File: config.mk
export PLATFORM = asap7
export DESIGN_NAME = coin_acceptor
export DESIGN_NICKNAME = d
export VERILOG_FILES = /design/src/rtl/coin_pkg.sv /design/src/rtl/coin_debounce.sv /design/src/rtl/coin_acceptor.sv
export SDC_FILE = /design/constraint.sdc
export NUM_CORES = 1
export LEC_CHECK = 0
export BUFFER_PORTS_ARGS = -buffer_cell BUFx2_ASAP7_75t_R
export CAP_MARGIN = 30
export CORE_AREA = 1 1 6 6.2
export CORNER = TC
export DETAILED_ROUTE_END_ITERATION = 7
export DIE_AREA = 0 0 7 7.2
export GPL_ROUTABILITY_DRIVEN = 0
export PLACE_DENSITY = 0.76
export SYNTH_ARGS = -nofsm -noshare
export SYNTH_HDL_FRONTEND = slang
export SYNTH_HIERARCHICAL = 1
export SYNTH_MINIMUM_KEEP_SIZE = 0
export SYNTH_SLANG_ARGS = --single-unit
File: constraint.sdc
# times in ps, capacitances in fF
create_clock -name clk -period 318 [get_ports clk]
set_clock_uncertainty 5 [all_clocks]
set_input_delay 15.9 -clock clk [delete_from_list [all_inputs] [get_ports clk]]
set_output_delay 15.9 -clock clk [all_outputs]
set_load 0.5 [all_outputs]
File: src/rtl/coin_pkg.sv
// Shared definitions for the coin acceptor front end: sensor bit positions,
// coin values and the acceptor state encoding.
package coin_pkg;

  localparam int COIN_W      = 3;
  localparam int NICKEL_IDX  = 0;
  localparam int DIME_IDX    = 1;
  localparam int QUARTER_IDX = 2;

  localparam int NICKEL_VAL  = 5;
  localparam int DIME_VAL    = 10;
  localparam int QUARTER_VAL = 25;

  typedef enum logic [2:0] {
    IDLE    = 3'd0,
    EMIT    = 3'd1,
    REJECT  = 3'd2,
    RELEASE = 3'd3,
    GAP     = 3'd4
  } coin_state_e;

  // True when exactly one sensor bit is set.
  function automatic logic is_onehot(input logic [COIN_W-1:0] v);
    return (v != {COIN_W{1'b0}}) && ((v & (v - COIN_W'(1))) == {COIN_W{1'b0}});
  endfunction

endpackage

File: src/rtl/coin_debounce.sv
// Synchronizes the raw sensor vector into clk and filters it with a single
// whole-vector stability counter.
module coin_debounce
  import coin_pkg::*;
#(
  parameter int SYNC_STAGES     = 2,
  parameter int DEBOUNCE_CYCLES = 4
) (
  input  logic              clk,
  input  logic              reset,
  input  logic [COIN_W-1:0] raw_vec,
  output logic [COIN_W-1:0] deb_vec
);

  localparam int CNT_W = $clog2(DEBOUNCE_CYCLES + 1);
  localparam logic [CNT_W-1:0] CNT_LAST = CNT_W'(DEBOUNCE_CYCLES - 1);

  logic [COIN_W-1:0] sync_r [SYNC_STAGES];
  logic [COIN_W-1:0] sync_vec_s;
  logic [COIN_W-1:0] deb_r;
  logic [CNT_W-1:0]  cnt_r;
  logic              sync_moving_s;

  assign sync_vec_s    = sync_r[SYNC_STAGES-1];
  // sync_vec is about to take a new value on this edge
  assign sync_moving_s = (sync_r[SYNC_STAGES-2] != sync_vec_s);
  assign deb_vec       = deb_r;

  // Metastability chain, one flop per stage per sensor bit
  always_ff @(posedge clk or posedge reset) begin
    if (reset) begin
      for (int i = 0; i < SYNC_STAGES; i++) begin
        sync_r[i] <= {COIN_W{1'b0}};
      end
    end else begin
      sync_r[0] <= raw_vec;
      for (int i = 1; i < SYNC_STAGES; i++) begin
        sync_r[i] <= sync_r[i-1];
      end
    end
  end

  // The final qualifying edge wins even if sync_vec moves on the same edge,
  // so a pulse lasting exactly DEBOUNCE_CYCLES still gets through.
  always_ff @(posedge clk or posedge reset) begin
    if (reset) begin
      deb_r <= {COIN_W{1'b0}};
      cnt_r <= {CNT_W{1'b0}};
    end else if ((sync_vec_s != deb_r) && (cnt_r == CNT_LAST)) begin
      deb_r <= sync_vec_s;
      cnt_r <= {CNT_W{1'b0}};
    end else if ((sync_vec_s == deb_r) || sync_moving_s) begin
      cnt_r <= {CNT_W{1'b0}};
    end else begin
      cnt_r <= cnt_r + CNT_W'(1);
    end
  end

endmodule

File: src/rtl/coin_acceptor.sv
// Coin acceptor front end: debounced sensor vector feeding a small FSM that
// emits one clean credit or reject pulse per inserted coin.
module coin_acceptor
  import coin_pkg::*;
#(
  parameter int SYNC_STAGES     = 2,
  parameter int DEBOUNCE_CYCLES = 4,
  parameter int GAP_CYCLES      = 2
) (
  input  logic              clk,
  input  logic              reset,
  input  logic [COIN_W-1:0] coin_raw,
  input  logic              accept_en,
  output logic              nickel,
  output logic              dime,
  output logic              quarter,
  output logic              coin_reject,
  output logic              busy
);

  localparam int GAP_W = (GAP_CYCLES > 1) ? $clog2(GAP_CYCLES) : 1;
  localparam logic [GAP_W-1:0] GAP_LAST = GAP_W'(GAP_CYCLES - 1);

  logic [COIN_W-1:0] deb_vec_s;
  coin_state_e       state_r;
  coin_state_e       next_state_s;
  logic [GAP_W-1:0]  gap_cnt_r;
  logic              gap_done_s;
  logic [COIN_W-1:0] emit_s;
  logic              reject_s;

  coin_debounce #(
    .SYNC_STAGES     (SYNC_STAGES),
    .DEBOUNCE_CYCLES (DEBOUNCE_CYCLES)
  ) u_debounce (
    .clk     (clk),
    .reset   (reset),
    .raw_vec (coin_raw),
    .deb_vec (deb_vec_s)
  );

  assign gap_done_s = (gap_cnt_r == GAP_LAST);

  // Next-state and pulse decode; accept_en only matters on the IDLE decision
  always_comb begin
    next_state_s = state_r;
    emit_s       = {COIN_W{1'b0}};
    reject_s     = 1'b0;
    case (state_r)
      IDLE: begin
        if (deb_vec_s != {COIN_W{1'b0}}) begin
          if (is_onehot(deb_vec_s) && accept_en) begin
            next_state_s = EMIT;
            emit_s       = deb_vec_s;
          end else begin
            next_state_s = REJECT;
            reject_s     = 1'b1;
          end
        end else begin
          next_state_s = IDLE;
        end
      end
      EMIT:    next_state_s = RELEASE;
      REJECT:  next_state_s = RELEASE;
      RELEASE: begin
        if (deb_vec_s == {COIN_W{1'b0}}) begin
          next_state_s = (GAP_CYCLES == 0) ? IDLE : GAP;
        end else begin
          next_state_s = RELEASE;
        end
      end
      GAP: begin
        if (gap_done_s) begin
          next_state_s = IDLE;
        end else begin
          next_state_s = GAP;
        end
      end
      default: next_state_s = IDLE;
    endcase
  end

  // State register and idle-gap counter
  always_ff @(posedge clk or posedge reset) begin
    if (reset) begin
      state_r   <= IDLE;
      gap_cnt_r <= {GAP_W{1'b0}};
    end else begin
      state_r <= next_state_s;
      if ((state_r == GAP) && !gap_done_s) begin
        gap_cnt_r <= gap_cnt_r + GAP_W'(1);
      end else begin
        gap_cnt_r <= {GAP_W{1'b0}};
      end
    end
  end

  // Registered outputs, aligned with the state they describe
  always_ff @(posedge clk or posedge reset) begin
    if (reset) begin
      nickel      <= 1'b0;
      dime        <= 1'b0;
      quarter     <= 1'b0;
      coin_reject <= 1'b0;
      busy        <= 1'b0;
    end else begin
      nickel      <= emit_s[NICKEL_IDX];
      dime        <= emit_s[DIME_IDX];
      quarter     <= emit_s[QUARTER_IDX];
      coin_reject <= reject_s;
      busy        <= (next_state_s != IDLE);
    end
  end

endmodule

## Yosys cells after proc, flatten, opt, wreduce, memory -nomap -nowiden

Index checks and enable logic that the tools add are counted.

- Register bits: 21
- Input port bits: 6
- Output and inout port bits: 5
- Logic and storage cells: 49

- $add $sub $neg: 3
- Equal/unequal tests: 8
- Mux-type cells: 14
- Bitwise gates (word level): 1
- Reduce and logical (&&, ||, !) cells: 12

Operators by type and width:

| cell | number |
|---|---|
| two-way mux 3 bit | 8 |
| case mux 3 bit (4 select lines) | 1 |
| == test 3 x 2 -> 1 bit (second input constant) | 3 |
| logical NOT 3 bit | 3 |
| inequality test 3 bit | 2 |
| nonzero test 3 bit | 2 |
| logical AND 1 bit | 4 |
| two-way mux 1 bit | 4 |
| adder 3 x 1 -> 3 bit (second input constant) | 1 |
| bitwise AND 3 bit | 1 |
| == test 3 x 1 -> 1 bit (second input constant) | 1 |
| == test 3 bit | 1 |
| == test 3 bit (second input constant) | 1 |
| subtractor 3 x 1 -> 3 bit (second input constant) | 1 |
| two-way mux 2 bit | 1 |
| OR reduction 2 bit | 1 |
| adder 1 bit (second input constant) | 1 |
| logical NOT 1 bit | 1 |
| logical OR 1 bit | 1 |

## Logic depth before layout (Yosys ltp)

Gate-level depths: netlist of run 1.

- Depth in word-level cells: 9
- Gate-level depth with buffers: 4
- Depth with buffers taken out: 4

## By module

The synthesis of run 1 kept the hierarchy.

By module, submodules not included:

| module | instances | cells each | area each (µm²) | sequential area each (µm²) |
|---|---|---|---|---|
| coin_debounce | 1 | 40 | 7.377 | 4.549 |
| coin_acceptor | 1 | 40 | 5.905 | 3.412 |

## Worst setup path after synthesis of run 1

OpenSTA, ideal clock, no wires.

- Kind: register -> register
- Start point: register u_debounce.deb_r[1] (netlist: u_debounce/deb_vec[1])
- End point: register dime
- Library setup time: 25.1 ps
- Data arrival time: 205.0 ps
- Required time: 287.9 ps
- Setup slack: 82.9 ps
- Stages on the path, launching flop included: 5
- Buffers on the path: 0
- Period minus slack after synthesis: 235.1 ps
- Cells stage by stage: DFFASRHQNx1 > INVx1 > MAJx2 > OR5x1 > NOR2x1

- Cells in the longest elaborated chain, start to end: 8
- Elaborated cells on any way between the ends: 9
- Classes of those cells: 1 x add/sub; 3 x mux; 1 x bitwise; 4 x reduce/logical

Ends and longest elaborated chain:

| item | line | RTL |
|---|---|---|
| start, declared | coin_debounce.sv:20 | `logic [COIN_W-1:0] deb_r;` |
| start signal, assigned | coin_debounce.sv:47 | `deb_r <= {COIN_W{1'b0}};` |
| start signal, assigned | coin_debounce.sv:50 | `deb_r <= sync_vec_s;` |
| subtractor 3 x 1 -> 3 bit | coin_pkg.sv:24 | `return (v != {COIN_W{1'b0}}) && ((v & (v - COIN_W'(1))) == {COIN_W{1'b0}});` |
| bitwise AND 3 bit | coin_pkg.sv:24 |  |
| logical NOT 3 bit | coin_pkg.sv:24 |  |
| logical AND 1 bit | coin_pkg.sv:24 |  |
| logical AND 1 bit | coin_acceptor.sv:52 | `if (is_onehot(deb_vec_s) && accept_en) begin` |
| two-way mux 3 bit | coin_acceptor.sv:52 |  |
| two-way mux 3 bit (*) | coin_acceptor.sv:51 | `if (deb_vec_s != {COIN_W{1'b0}}) begin` |
| two-way mux 3 bit (*) | coin_acceptor.sv:49 | `case (state_r)` |
| named net emit_s[1] | coin_acceptor.sv:29 | `logic [COIN_W-1:0] emit_s;` |
| end signal, assigned | coin_acceptor.sv:108 | `dime <= emit_s[DIME_IDX];` |
| end, declared | coin_acceptor.sv:15 | `output logic dime,` |

Mark *: on every way through the listed nets, which the timed path passes. The rest lies on a longest branch.
A chain may end at the register's enable or synchronous reset.

## Final worst setup path of run 1

- Start point: register u_debounce.deb_r[1] (netlist: u_debounce/deb_vec[1])
- End point: register nickel

- Cells in the longest elaborated chain, start to end: 8
- Elaborated cells on any way between the ends: 9
- Classes of those cells: 1 x add/sub; 3 x mux; 1 x bitwise; 4 x reduce/logical

Ends and longest elaborated chain:

| item | line | RTL |
|---|---|---|
| subtractor 3 x 1 -> 3 bit | coin_pkg.sv:24 |  |
| bitwise AND 3 bit | coin_pkg.sv:24 |  |
| logical NOT 3 bit | coin_pkg.sv:24 |  |
| logical AND 1 bit | coin_pkg.sv:24 |  |
| logical AND 1 bit | coin_acceptor.sv:52 |  |
| two-way mux 3 bit | coin_acceptor.sv:52 |  |
| two-way mux 3 bit (*) | coin_acceptor.sv:51 |  |
| two-way mux 3 bit (*) | coin_acceptor.sv:49 |  |
| named net emit_s[0] | coin_acceptor.sv:29 |  |
| end signal, assigned | coin_acceptor.sv:107 | `nickel <= emit_s[NICKEL_IDX];` |
| end, declared | coin_acceptor.sv:14 | `output logic nickel,` |

Marked as above.

==> results of run 1 <==
==> final timing paths <==
kind / from / endpoint / slack (ps) / cells past startpoint
min in group clk: coin_raw[1] / u_debounce/sync_r[4] / 11 / 4
min reg2reg: u_debounce/sync_r[3] / u_debounce/sync_vec_s[0] / 50 / 1
min: reset / state_r[1] / 8 / 4
max: u_debounce/deb_vec[1] / nickel / 73 / 4
max reg2reg: u_debounce/deb_vec[1] / nickel / 73 / 4
max in group asynchronous: reset / u_debounce/deb_vec[0] / 268 / 4
==> flip-flops by register name, summed over array words and instances (netlist names) <==
signal / cells
u_debounce/sync_r: 3
nickel: 1
dime: 1
coin_reject: 1
state_r: 3
quarter: 1
u_debounce/deb_vec: 3
u_debounce/sync_vec_s: 3
u_debounce/cnt_r: 3
busy: 1
gap_cnt_r: 1
==> cells in the mapped netlist, drive strengths merged, types with 2 or more instances <==
library cell,n
DFFASRHQN,21
INV,18
AND5,4
NOR2,4
XOR2,4
AND3,3
AOI21,3
NAND2,3
XNOR2,3
AND4,2
OR2,2
OR3,2
OR5,2
TIEHI,2
==> worst max-delay path, delay by kind of cell, from the launching register on <==
family	cells	cell delay, ps
and+or+nand+nor	2	78
DFF	1	76
adders and majority gates	1	39
buffers and inverters	1	31
==> power groups by stage <==
stage	clock, mW	sequential [mW]	combinational (mW)
floorplan	0	0.0836	0.0399
CTS	0.0353	0.0829	0.0492
global placement	0	0.0847	0.0463
global route	0.0373	0.0836	0.0525
detailed placement	0	0.0849	0.0468
finish	0.0349	0.0830	0.0498
==> cell type report <==
class / count / share of cell area [%]
Tap cell: 36 / 6.13
Timing Repair Buffer: 23 / 9.79
Sequential cell: 21 / 46.5
Inverter: 18 / 4.60
Multi-Input combinational cell: 39 / 26.0
Clock buffer: 4 / 1.70
Tie cell: 21 / 5.36
==> timing repair <==
item / in CTS / in global routing
gates resized for setup: 0 / 0
hold buffers: 12 / 1
hold endpoints to repair: 25 / 1
setup endpoints to repair: 0 / 0
==> cells by family (layout without fill, tap and decap cells) <==
family	count (synthesis)	in the layout	synth area share (%)
AND/OR/NAND/NOR	24	24	17.9
flip-flops	21	21	59.9
buffers and inverters	18	45	5.93
AO/OA/AOI/OAI	7	7	5.82
XOR/XNOR	7	7	8.78
other	2	21	0.659
adder cells (fa/ha/maj)	1	1	0.988
==> per-layer routing <==
| metal | track usage, % | vias up | share of wire (%) |
|---|---|---|---|
| M1 | - | 325 | - |
| M2 | 8.99 | 439 | 34 |
| M3 | 10.7 | 53 | 53 |
| M4 | 2.21 | 7 | 9.9 |
| M5 | 1.81 | 0 | 2.2 |
| M6 | 0 | 0 | 0 |
| M7 | 0 | - | 0 |
==> metrics.csv, run 1 <==
metric,value,unit
status,finished clean,
IO Count,11,
sw frac,34.0,%
register area,7.96,sq um
Max Transition Viols Final,0,
pre-CTS WS,74.7,ps
Synth Warn #,33,
Critical Path AT,271,ps
DRT antenna net count,0,
grt total ovfl,0,
"commonest non-fill, non-tap cell in the layout",BUFx2,
M2 wire length,62,um
DRC,0,
Num CTS Buffers,3,
sequential share of the synthesized area,59.9,%
Port Buf Inserts,10,
WL M3,96,um
DR WL M4,18,um
Filler Cell Count,116,
Pleak,9.94,nW
Longest Clk Path Bufs,2,
Netlist Area Pre-Place,13.3,sq um
DR WL/cell,1.12,um
cell area after layout,17.1,sq um
CTS root buffer,BUFx2,
synth top area cells,"DFFASRHQNx1 60%, INVx1 5.9%, XOR2x1 4.0%, XNOR2x2 3.6%, AND5x1 3.5%",
fin nets,133,
"leading cell types in the layout, fill and taps excluded","27 x BUFx2, 21 x DFFASRHQNx1, 21 x TIEHIx1",
Fin. Hold Viols,0,
die area,50.4,sq um
Worst-Margin Slew,94.3,ps
Max Clk Rate,4080,MHz
area of the multi-input gates,4.45,sq um
DP HPWL,135,um
vias in the first global route,814,
# setup viols final,0,
vias per cell,5.09,
internal power,111,uW
Non-Filler Instances,162,
register bit total from synthesis,21,
GRT Overall Usage,4.86,%
first-pass GRT wire length,316,um
Initial Utilization,55.0,%
Final TNS setup,0,ps
Die X,7,um
# rows,18,
share of post-route cells with drive strength above 1,28.6,%
Clock Sinks,21,
Critical Path Max Stage Delay,76,ps
final worst setup slack,73.1,ps
DRT Wirelength,182,um
DR iter-0 viols,22,
core area,24.1,sq um
switching power,57.1,uW
Syn Area/Cell,0.166,sq um
Crit Path Category,reg -> reg,
Placement Cell Area,15.9,sq um
Inst Count DP,145,
Power Total,168,uW
DR vias,824,
Unique masters post-synth,22,
Clock Pin Slew Worst Setup and Hold Paths,33,ps
Gate Count Post-Synth,80,
Worst EP required,344,ps
Worst Hold Class,in -> async,
leading area contributor after synthesis,DFFASRHQNx1,
crit path cell chain,"INVx1, MAJx2, OR5x1, NOR2x1",
Reg power frac,49.5,%
Synth Flop Type,DFFASRHQNx1,
Clock Power Share,20.8,%
CTS tree,built,
1st-pass router iterations,2,
Pwr Density,9790,nW/um^2
clock latency on the worst-skew pair,46,ps
Die Y-Extent,7.20,um
unrepaired setup endpoints after global routing,no,
crit path time final,245,ps
largest net degree at the start of global routing,13,
hold slack,7.79,ps
Tcrit/Tclk final,77.0,%
Post CTS Setup Buffer Count,0,
startpoint types,flip-flop,
Logic pwr share,29.7,%
Final Util,71.0,%
Slew headroom,70.5,%
depth of the CTS H-tree,1,
Peak VDD IR,3.61,mV
Worst setup EP type,flip-flop,
Post-synth ARST share,100,%
Crit-path slowest cell,DFFASRHQNx1,
Yosys top cell area share,59.9,%
maxcap violations,0,
crit-path max FO,5,
Syn-to-layout area delta,29.0,%
n_diodes,0,
No activity file was read; power rests on OpenSTA's default activity.
==> inputs of run 2 (changes only) <==
--- a/config.mk
+++ b/config.mk
@@ -7,12 +7,12 @@
 export LEC_CHECK = 0
 export BUFFER_PORTS_ARGS = -buffer_cell BUFx2_ASAP7_75t_R
 export CAP_MARGIN = 30
-export CORE_AREA = 1 1 6 6.2
+export CORE_AREA = 1 1 6.3 6.5
 export CORNER = TC
 export DETAILED_ROUTE_END_ITERATION = 7
-export DIE_AREA = 0 0 7 7.2
+export DIE_AREA = 0 0 7.3 7.5
 export GPL_ROUTABILITY_DRIVEN = 0
-export PLACE_DENSITY = 0.76
+export PLACE_DENSITY = 0.72
 export SYNTH_ARGS = -nofsm -noshare
 export SYNTH_HDL_FRONTEND = slang
 export SYNTH_HIERARCHICAL = 1
==> constraint.sdc (replaced) <==
# times in ps, capacitances in fF
create_clock -name clk -period 200 [get_ports clk]
set_clock_uncertainty 5 [all_clocks]
set_input_delay 10 -clock clk [delete_from_list [all_inputs] [get_ports clk]]
set_output_delay 10 -clock clk [all_outputs]
set_load 0.5 [all_outputs]
==> run 2 against run 1 <==
Against the previous run: the flow now finishes with violations (negative setup slack); critical path depth stayed put; via count is 0.36% lower; clock power is 110% higher; wire length is 4.9% lower; sequential cell count stayed put; largest cell class unchanged.
==> metrics.csv, run 2 (same netlist as run 1, synthesis figures left out) <==
metric,value,unit,change
status,"finished, violations left",,
DR vias,821,,-0.36%
# setup viols final,5,,+5
DP HPWL,135,um,+0.15%
Power Total,297,uW,+77%
Port Buf Inserts,10,,unchanged
Num CTS Buffers,3,,unchanged
Crit Path Category,reg -> reg,,
fin nets,139,,+4.5%
switching power,94.7,uW,+66%
crit path cell chain,"INVx2, OR3x1, AND4x1, AND5x1",,
Clock Power Share,24.5,%,+3.7 points
# resized after CTS,0,,unchanged
R2R cell count,4,,unchanged
1st-pass router iterations,4,,+2
Critical Path AT,238,ps,-33 ps
Max Transition Viols Final,0,,unchanged
CP Buf/Inv Count,1,,unchanged
crit path time final,214,ps,-30.7 ps
Top delay family on crit path,simple AND/OR/NAND/NOR gates,,
final worst setup slack,-14.2,ps,-87.3 ps
Filler Cell Count,156,,+34%
Peak VDD IR,11.2,mV,+210%
startpoint types,flip-flop,,
hold slack,2.05,ps,-5.74 ps
DRC,0,,unchanged
Inst Count DP,153,,+5.5%
GRT Overall Usage,4.45,%,-0.40 points
failing checks,negative setup slack,,
Worst EP required,224,ps,-120 ps
vias per cell,4.77,,-6.2%
Final TNS setup,-58.5,ps,-58.5 ps
Tcrit/Tclk final,107,%,+30 points
grt total ovfl,0,,unchanged
Critical Path Max Stage Delay,71,ps,-5 ps
Reg power frac,44.1,%,-5.4 points
unrepaired setup endpoints after global routing,yes,,
Clock Pin Slew Worst Setup and Hold Paths,35,ps,+2 ps
DR iter-0 viols,12,,-45%
internal power,202,uW,+83%
depth of the CTS H-tree,1,,unchanged
"commonest non-fill, non-tap cell in the layout",BUFx2,,
IO Count,11,,unchanged
Max Clk Rate,4670,MHz,+14%
core area,28.3,sq um,+17%
Longest Clk Path Bufs,2,,unchanged
vias in the first global route,780,,-4.2%
worst r2r dst,quarter,,
# rows,20,,+2
sw frac,31.9,%,-2.1 points
Pwr Density,16500,nW/um^2,+69%
DRT Wirelength,173,um,-4.9%
Logic pwr share,31.5,%,+1.8 points
crit-path max FO,5,,unchanged
CTS root buffer,BUFx2,,
share of post-route cells with drive strength above 1,34.1,%,+5.5 points
Fin. Hold Viols,0,,unchanged
Pleak,11.2,nW,+13%
Non-Filler Instances,172,,+6.2%
Worst setup EP type,flip-flop,,
clock latency on the worst-skew pair,47,ps,about the same
Worst-Margin Slew,94.9,ps,+0.665 ps
Die X,7.30,um,+4.3%
DRT antenna net count,0,,unchanged
n_diodes,0,,unchanged
Worst Hold Class,in -> async,,
DR WL/cell,1.01,um,-10%
Slew headroom,70.3,%,-0.21 points
flop2flop setup slack,-14,ps,-87 ps
"leading cell types in the layout, fill and taps excluded","27 x BUFx2, 21 x DFFASRHQNx1, 21 x TIEHIx1",,
Initial Utilization,47.0,%,-8.1 points
Clock Sinks,21,,unchanged
Die Y-Extent,7.50,um,+4.2%
first-pass GRT wire length,306,um,-3.2%
Syn-to-layout area delta,35.0,%,
maxcap violations,0,,unchanged
FF-to-FF Start,u_debounce/deb_vec[1],,
CTS tree,built,,
die area,54.8,sq um,+8.6%
largest net degree at the start of global routing,13,,unchanged
Final Util,63.4,%,-7.6 points
Crit-path slowest cell,DFFASRHQNx1,,
==> run 2: area by class of cell <==
type	instances	area, sq um	share of cell area (%)
Sequential cell	21	7.96	44.4
Timing Repair Buffer	29	2.19	12.2
Tie cell	21	0.919	5.12
Multi-Input combinational cell	39	4.45	24.8
Clock buffer	4	0.423	2.36
Tap cell	40	1.17	6.50
Inverter	18	0.831	4.63
==> run 2: worst reg2reg max path, stage delays in order, from the launching register on <==
cell and delay, ps:
DFFASRHQNx1 71, INVx2 22, OR3x1 22, AND4x1 37
AND5x1 39
==> run 2: worst max path at each step <==
stage | from | cells after the start | endpoint | slack, ps
6_report | u_debounce/deb_vec[1] | 4 | quarter | -14
5_1_grt | u_debounce/deb_vec[1] | 4 | nickel | -20
4_1_cts | u_debounce/deb_vec[1] | 4 | nickel | -15
3_5_place_dp | u_debounce/deb_vec[1] | 4 | quarter | -10
3_3_place_gp | u_debounce/deb_vec[1] | 4 | dime | -7
2_1_floorplan | u_debounce/deb_vec[2] | 4 | quarter | -17
==> run 2: power by group through the flow <==
stage          Clock (mW)  Combinational, mW  Sequential [mW]
2_1_floorplan           0             0.0636            0.133
3_3_place_gp            0             0.0836            0.133
3_5_place_dp            0             0.0845            0.134
4_1_cts            0.0741             0.0928            0.131
5_1_grt            0.0770             0.0982            0.132
6_report           0.0726             0.0934            0.131
==> run 2: routing by layer <==
layer  track usage, %  up-vias  routed length (um)
M7                  0        -                   0
M6                  0        0                   0
M5               2.59        0                   8
M4               1.98       11                  19
M3               8.47       40                  86
M2               9.04      435                  60
M1                  -      335                   -
==> run 2: what timing repair did <==
action                     4_1_cts  5_1_grt
pin swaps                        0        3
hold buffers                    13        1
setup endpoints to repair        6        8
hold endpoints to repair        25        1
setup buffers                    1        1
==> run 2: through the flow <==
step / setup WS (ps) / area [sq um]
6_report: -14.2 / 17.9
2_1_floorplan: -17.0 / 14.2
3_3_place_gp: -7.15 / 16.4
5_1_grt: -20.0 / 17.9
4_1_cts: -14.5 / 17.9
3_5_place_dp: -9.79 / 16.4
==> inputs of run 3 (changes only) <==
--- a/config.mk
+++ b/config.mk
@@ -13,6 +13,7 @@
 export DIE_AREA = 0 0 7.3 7.5
 export GPL_ROUTABILITY_DRIVEN = 0
 export PLACE_DENSITY = 0.72
+export SETUP_SLACK_MARGIN = 15.0
 export SYNTH_ARGS = -nofsm -noshare
 export SYNTH_HDL_FRONTEND = slang
 export SYNTH_HIERARCHICAL = 1
==> run 3 against run 2 <==
Against the previous run: the run still ends with negative setup slack unresolved; critical path type unchanged; sequential cell count unchanged; design area up 0.81%; combinational power up 7%; sequential power about the same; critical endpoint unchanged; largest cell class unchanged; critical path depth unchanged; maximum frequency up 0.96%; sequential share of layout area down 0.36 points; largest power group unchanged; highest routed layer unchanged; clock-buffer cell count unchanged; utilization up 0.52 points; total power down 3.4%.
==> metrics.csv, run 3 (same netlist as run 1, synthesis figures left out) <==
metric,value,unit,change
n_diodes,0,,unchanged
sw frac,33.5,%,+1.5 points
DR WL/cell,1.10,um,+9.6%
"commonest non-fill, non-tap cell in the layout",BUFx2,,
1st-pass router iterations,2,,-2
Final Util,63.9,%,+0.52 points
Tcrit/Tclk final,106,%,-1.0 points
Max Clk Rate,4710,MHz,+0.96%
vias per cell,4.88,,+2.2%
Pwr Density,15900,nW/um^2,-4.2%
grt total ovfl,0,,unchanged
Worst-Margin Slew,95.1,ps,+0.143 ps
M3 Use GR,10.3,%,+1.9 points
Power Total,287,uW,-3.4%
Longest Clk Path Bufs,2,,unchanged
# resized after CTS,0,,unchanged
Max Transition Viols Final,0,,unchanged
maxcap violations,0,,unchanged
GRT Overall Usage,4.74,%,+0.28 points
failing checks,negative setup slack,,
core area,28.3,sq um,unchanged
Port Buf Inserts,10,,unchanged
Worst setup EP type,flip-flop,,
Die Y-Extent,7.50,um,unchanged
M2 Usage GRT,9.22,%,+0.18 points
Clock Pin Slew Worst Setup and Hold Paths,34,ps,about the same
share of post-route cells with drive strength above 1,35.6,%,+1.5 points
Slew headroom,70.3,%,about the same
# rows,20,,unchanged
Crit Path Category,reg -> reg,,
CTS root buffer,BUFx2,,
Die X,7.30,um,unchanged
# setup viols final,5,,unchanged
first-pass GRT wire length,332,um,+8.5%
Top Usage Layer GRT,M3,,
fin nets,142,,+2.2%
CTS tree,built,,
Clock Sinks,21,,unchanged
M4 GRT Util,1.50,%,-0.48 points
R2R cell count,4,,unchanged
Worst Hold Class,in -> async,,
DRC,0,,unchanged
status,"finished, violations left",,
Non-Filler Instances,175,,+1.7%
FF-to-FF Start,u_debounce/deb_vec[1],,
DP HPWL,142,um,+5.2%
DRT Wirelength,193,um,+12%
Fin. Hold Viols,0,,unchanged
startpoint types,flip-flop,,
clock latency on the worst-skew pair,46,ps,about the same
Worst EP required,224,ps,about the same
Inst Count DP,153,,unchanged
largest net degree at the start of global routing,13,,unchanged
Reg power frac,45.5,%,+1.4 points
Initial Utilization,47.0,%,unchanged
DR iter-0 viols,17,,+5
DR vias,854,,+4.0%
DRT antenna net count,0,,unchanged
Syn-to-layout area delta,36.1,%,
unrepaired setup endpoints after global routing,yes,,
Pleak,11.6,nW,+3.6%
flop2flop setup slack,-12,ps,+2 ps
Clock Power Share,19.6,%,-4.9 points
Peak VDD IR,9.20,mV,-18%
internal power,191,uW,-5.6%
"leading cell types in the layout, fill and taps excluded","27 x BUFx2, 21 x DFFASRHQNx1, 21 x TIEHIx1",,
depth of the CTS H-tree,1,,unchanged
Critical Path AT,237,ps,-2 ps
die area,54.8,sq um,unchanged
final worst setup slack,-12.2,ps,+2.04 ps
IO Count,11,,unchanged
worst r2r dst,quarter,,
switching power,95.9,uW,+1.2%
crit path time final,212,ps,-2.04 ps
crit-path max FO,5,,unchanged
Num CTS Buffers,3,,unchanged
Logic pwr share,34.9,%,+3.4 points
vias in the first global route,814,,+4.4%
[run 3: what timing repair did]
item,in CTS,in global routing
hold buffers,13,0
pin swaps,2,6
endpoints found under the hold margin,25,0
setup endpoints to repair,10,11
setup buffers,4,1
[run 3: metal layers]
layer,up-vias,routed length (um)
M7,-,0
M6,0,0
M5,0,5
M4,7,16
M3,40,108
M2,466,63
M1,341,-
[run 3: cell type report]
type                    count  area (sq um)
tie cells                  21         0.919
fillers                   143          10.2
clock buffers               4         0.292
multi-input cells          39          4.45
flip-flops and latches     21          7.96
inverters                  18         0.831
repair buffers             32          2.46
well taps                  40          1.17
[run 3: critical path, stage by stage, from the launching register on]
cell	delay, ps
DFFASRHQNx1	71
INVx2	22
OR3x1	22
AND4x1	37
AND5x1	39
[run 3: how the worst max path moves through the flow]
stage	depth (start not counted)	slack [ps]	start	to
floorplan	4	-17	u_debounce/deb_vec[2]	quarter
global placement	4	-7	u_debounce/deb_vec[1]	dime
detailed placement	4	-9	u_debounce/deb_vec[1]	quarter
CTS	4	-13	u_debounce/deb_vec[1]	dime
global route	4	-18	u_debounce/deb_vec[1]	quarter
finish	4	-12	u_debounce/deb_vec[1]	quarter
[run 3: power groups by stage]
stage | logic [mW] | clock network, mW | registers (mW)
finish | 0.100 | 0.0560 | 0.130
global route | 0.105 | 0.0596 | 0.132
floorplan | 0.0636 | 0 | 0.133
detailed placement | 0.0845 | 0 | 0.134
CTS | 0.0959 | 0.0571 | 0.131
global placement | 0.0836 | 0 | 0.133
[run 3: stage by stage]
stage                     hold slack (ps)  cell area (sq um)  worst slack [ps]  setup TNS (ps)
after floorplan                     -5.38               14.2             -16.7           -63.6
after global placement               10.4               16.4             -7.15           -27.0
after detailed placement             10.5               16.4             -9.00           -33.2
after CTS                            2.67               18.0             -12.7           -49.2
after global routing                 3.20               18.1             -18.1           -80.8
final                                1.84               18.1             -12.2           -45.3
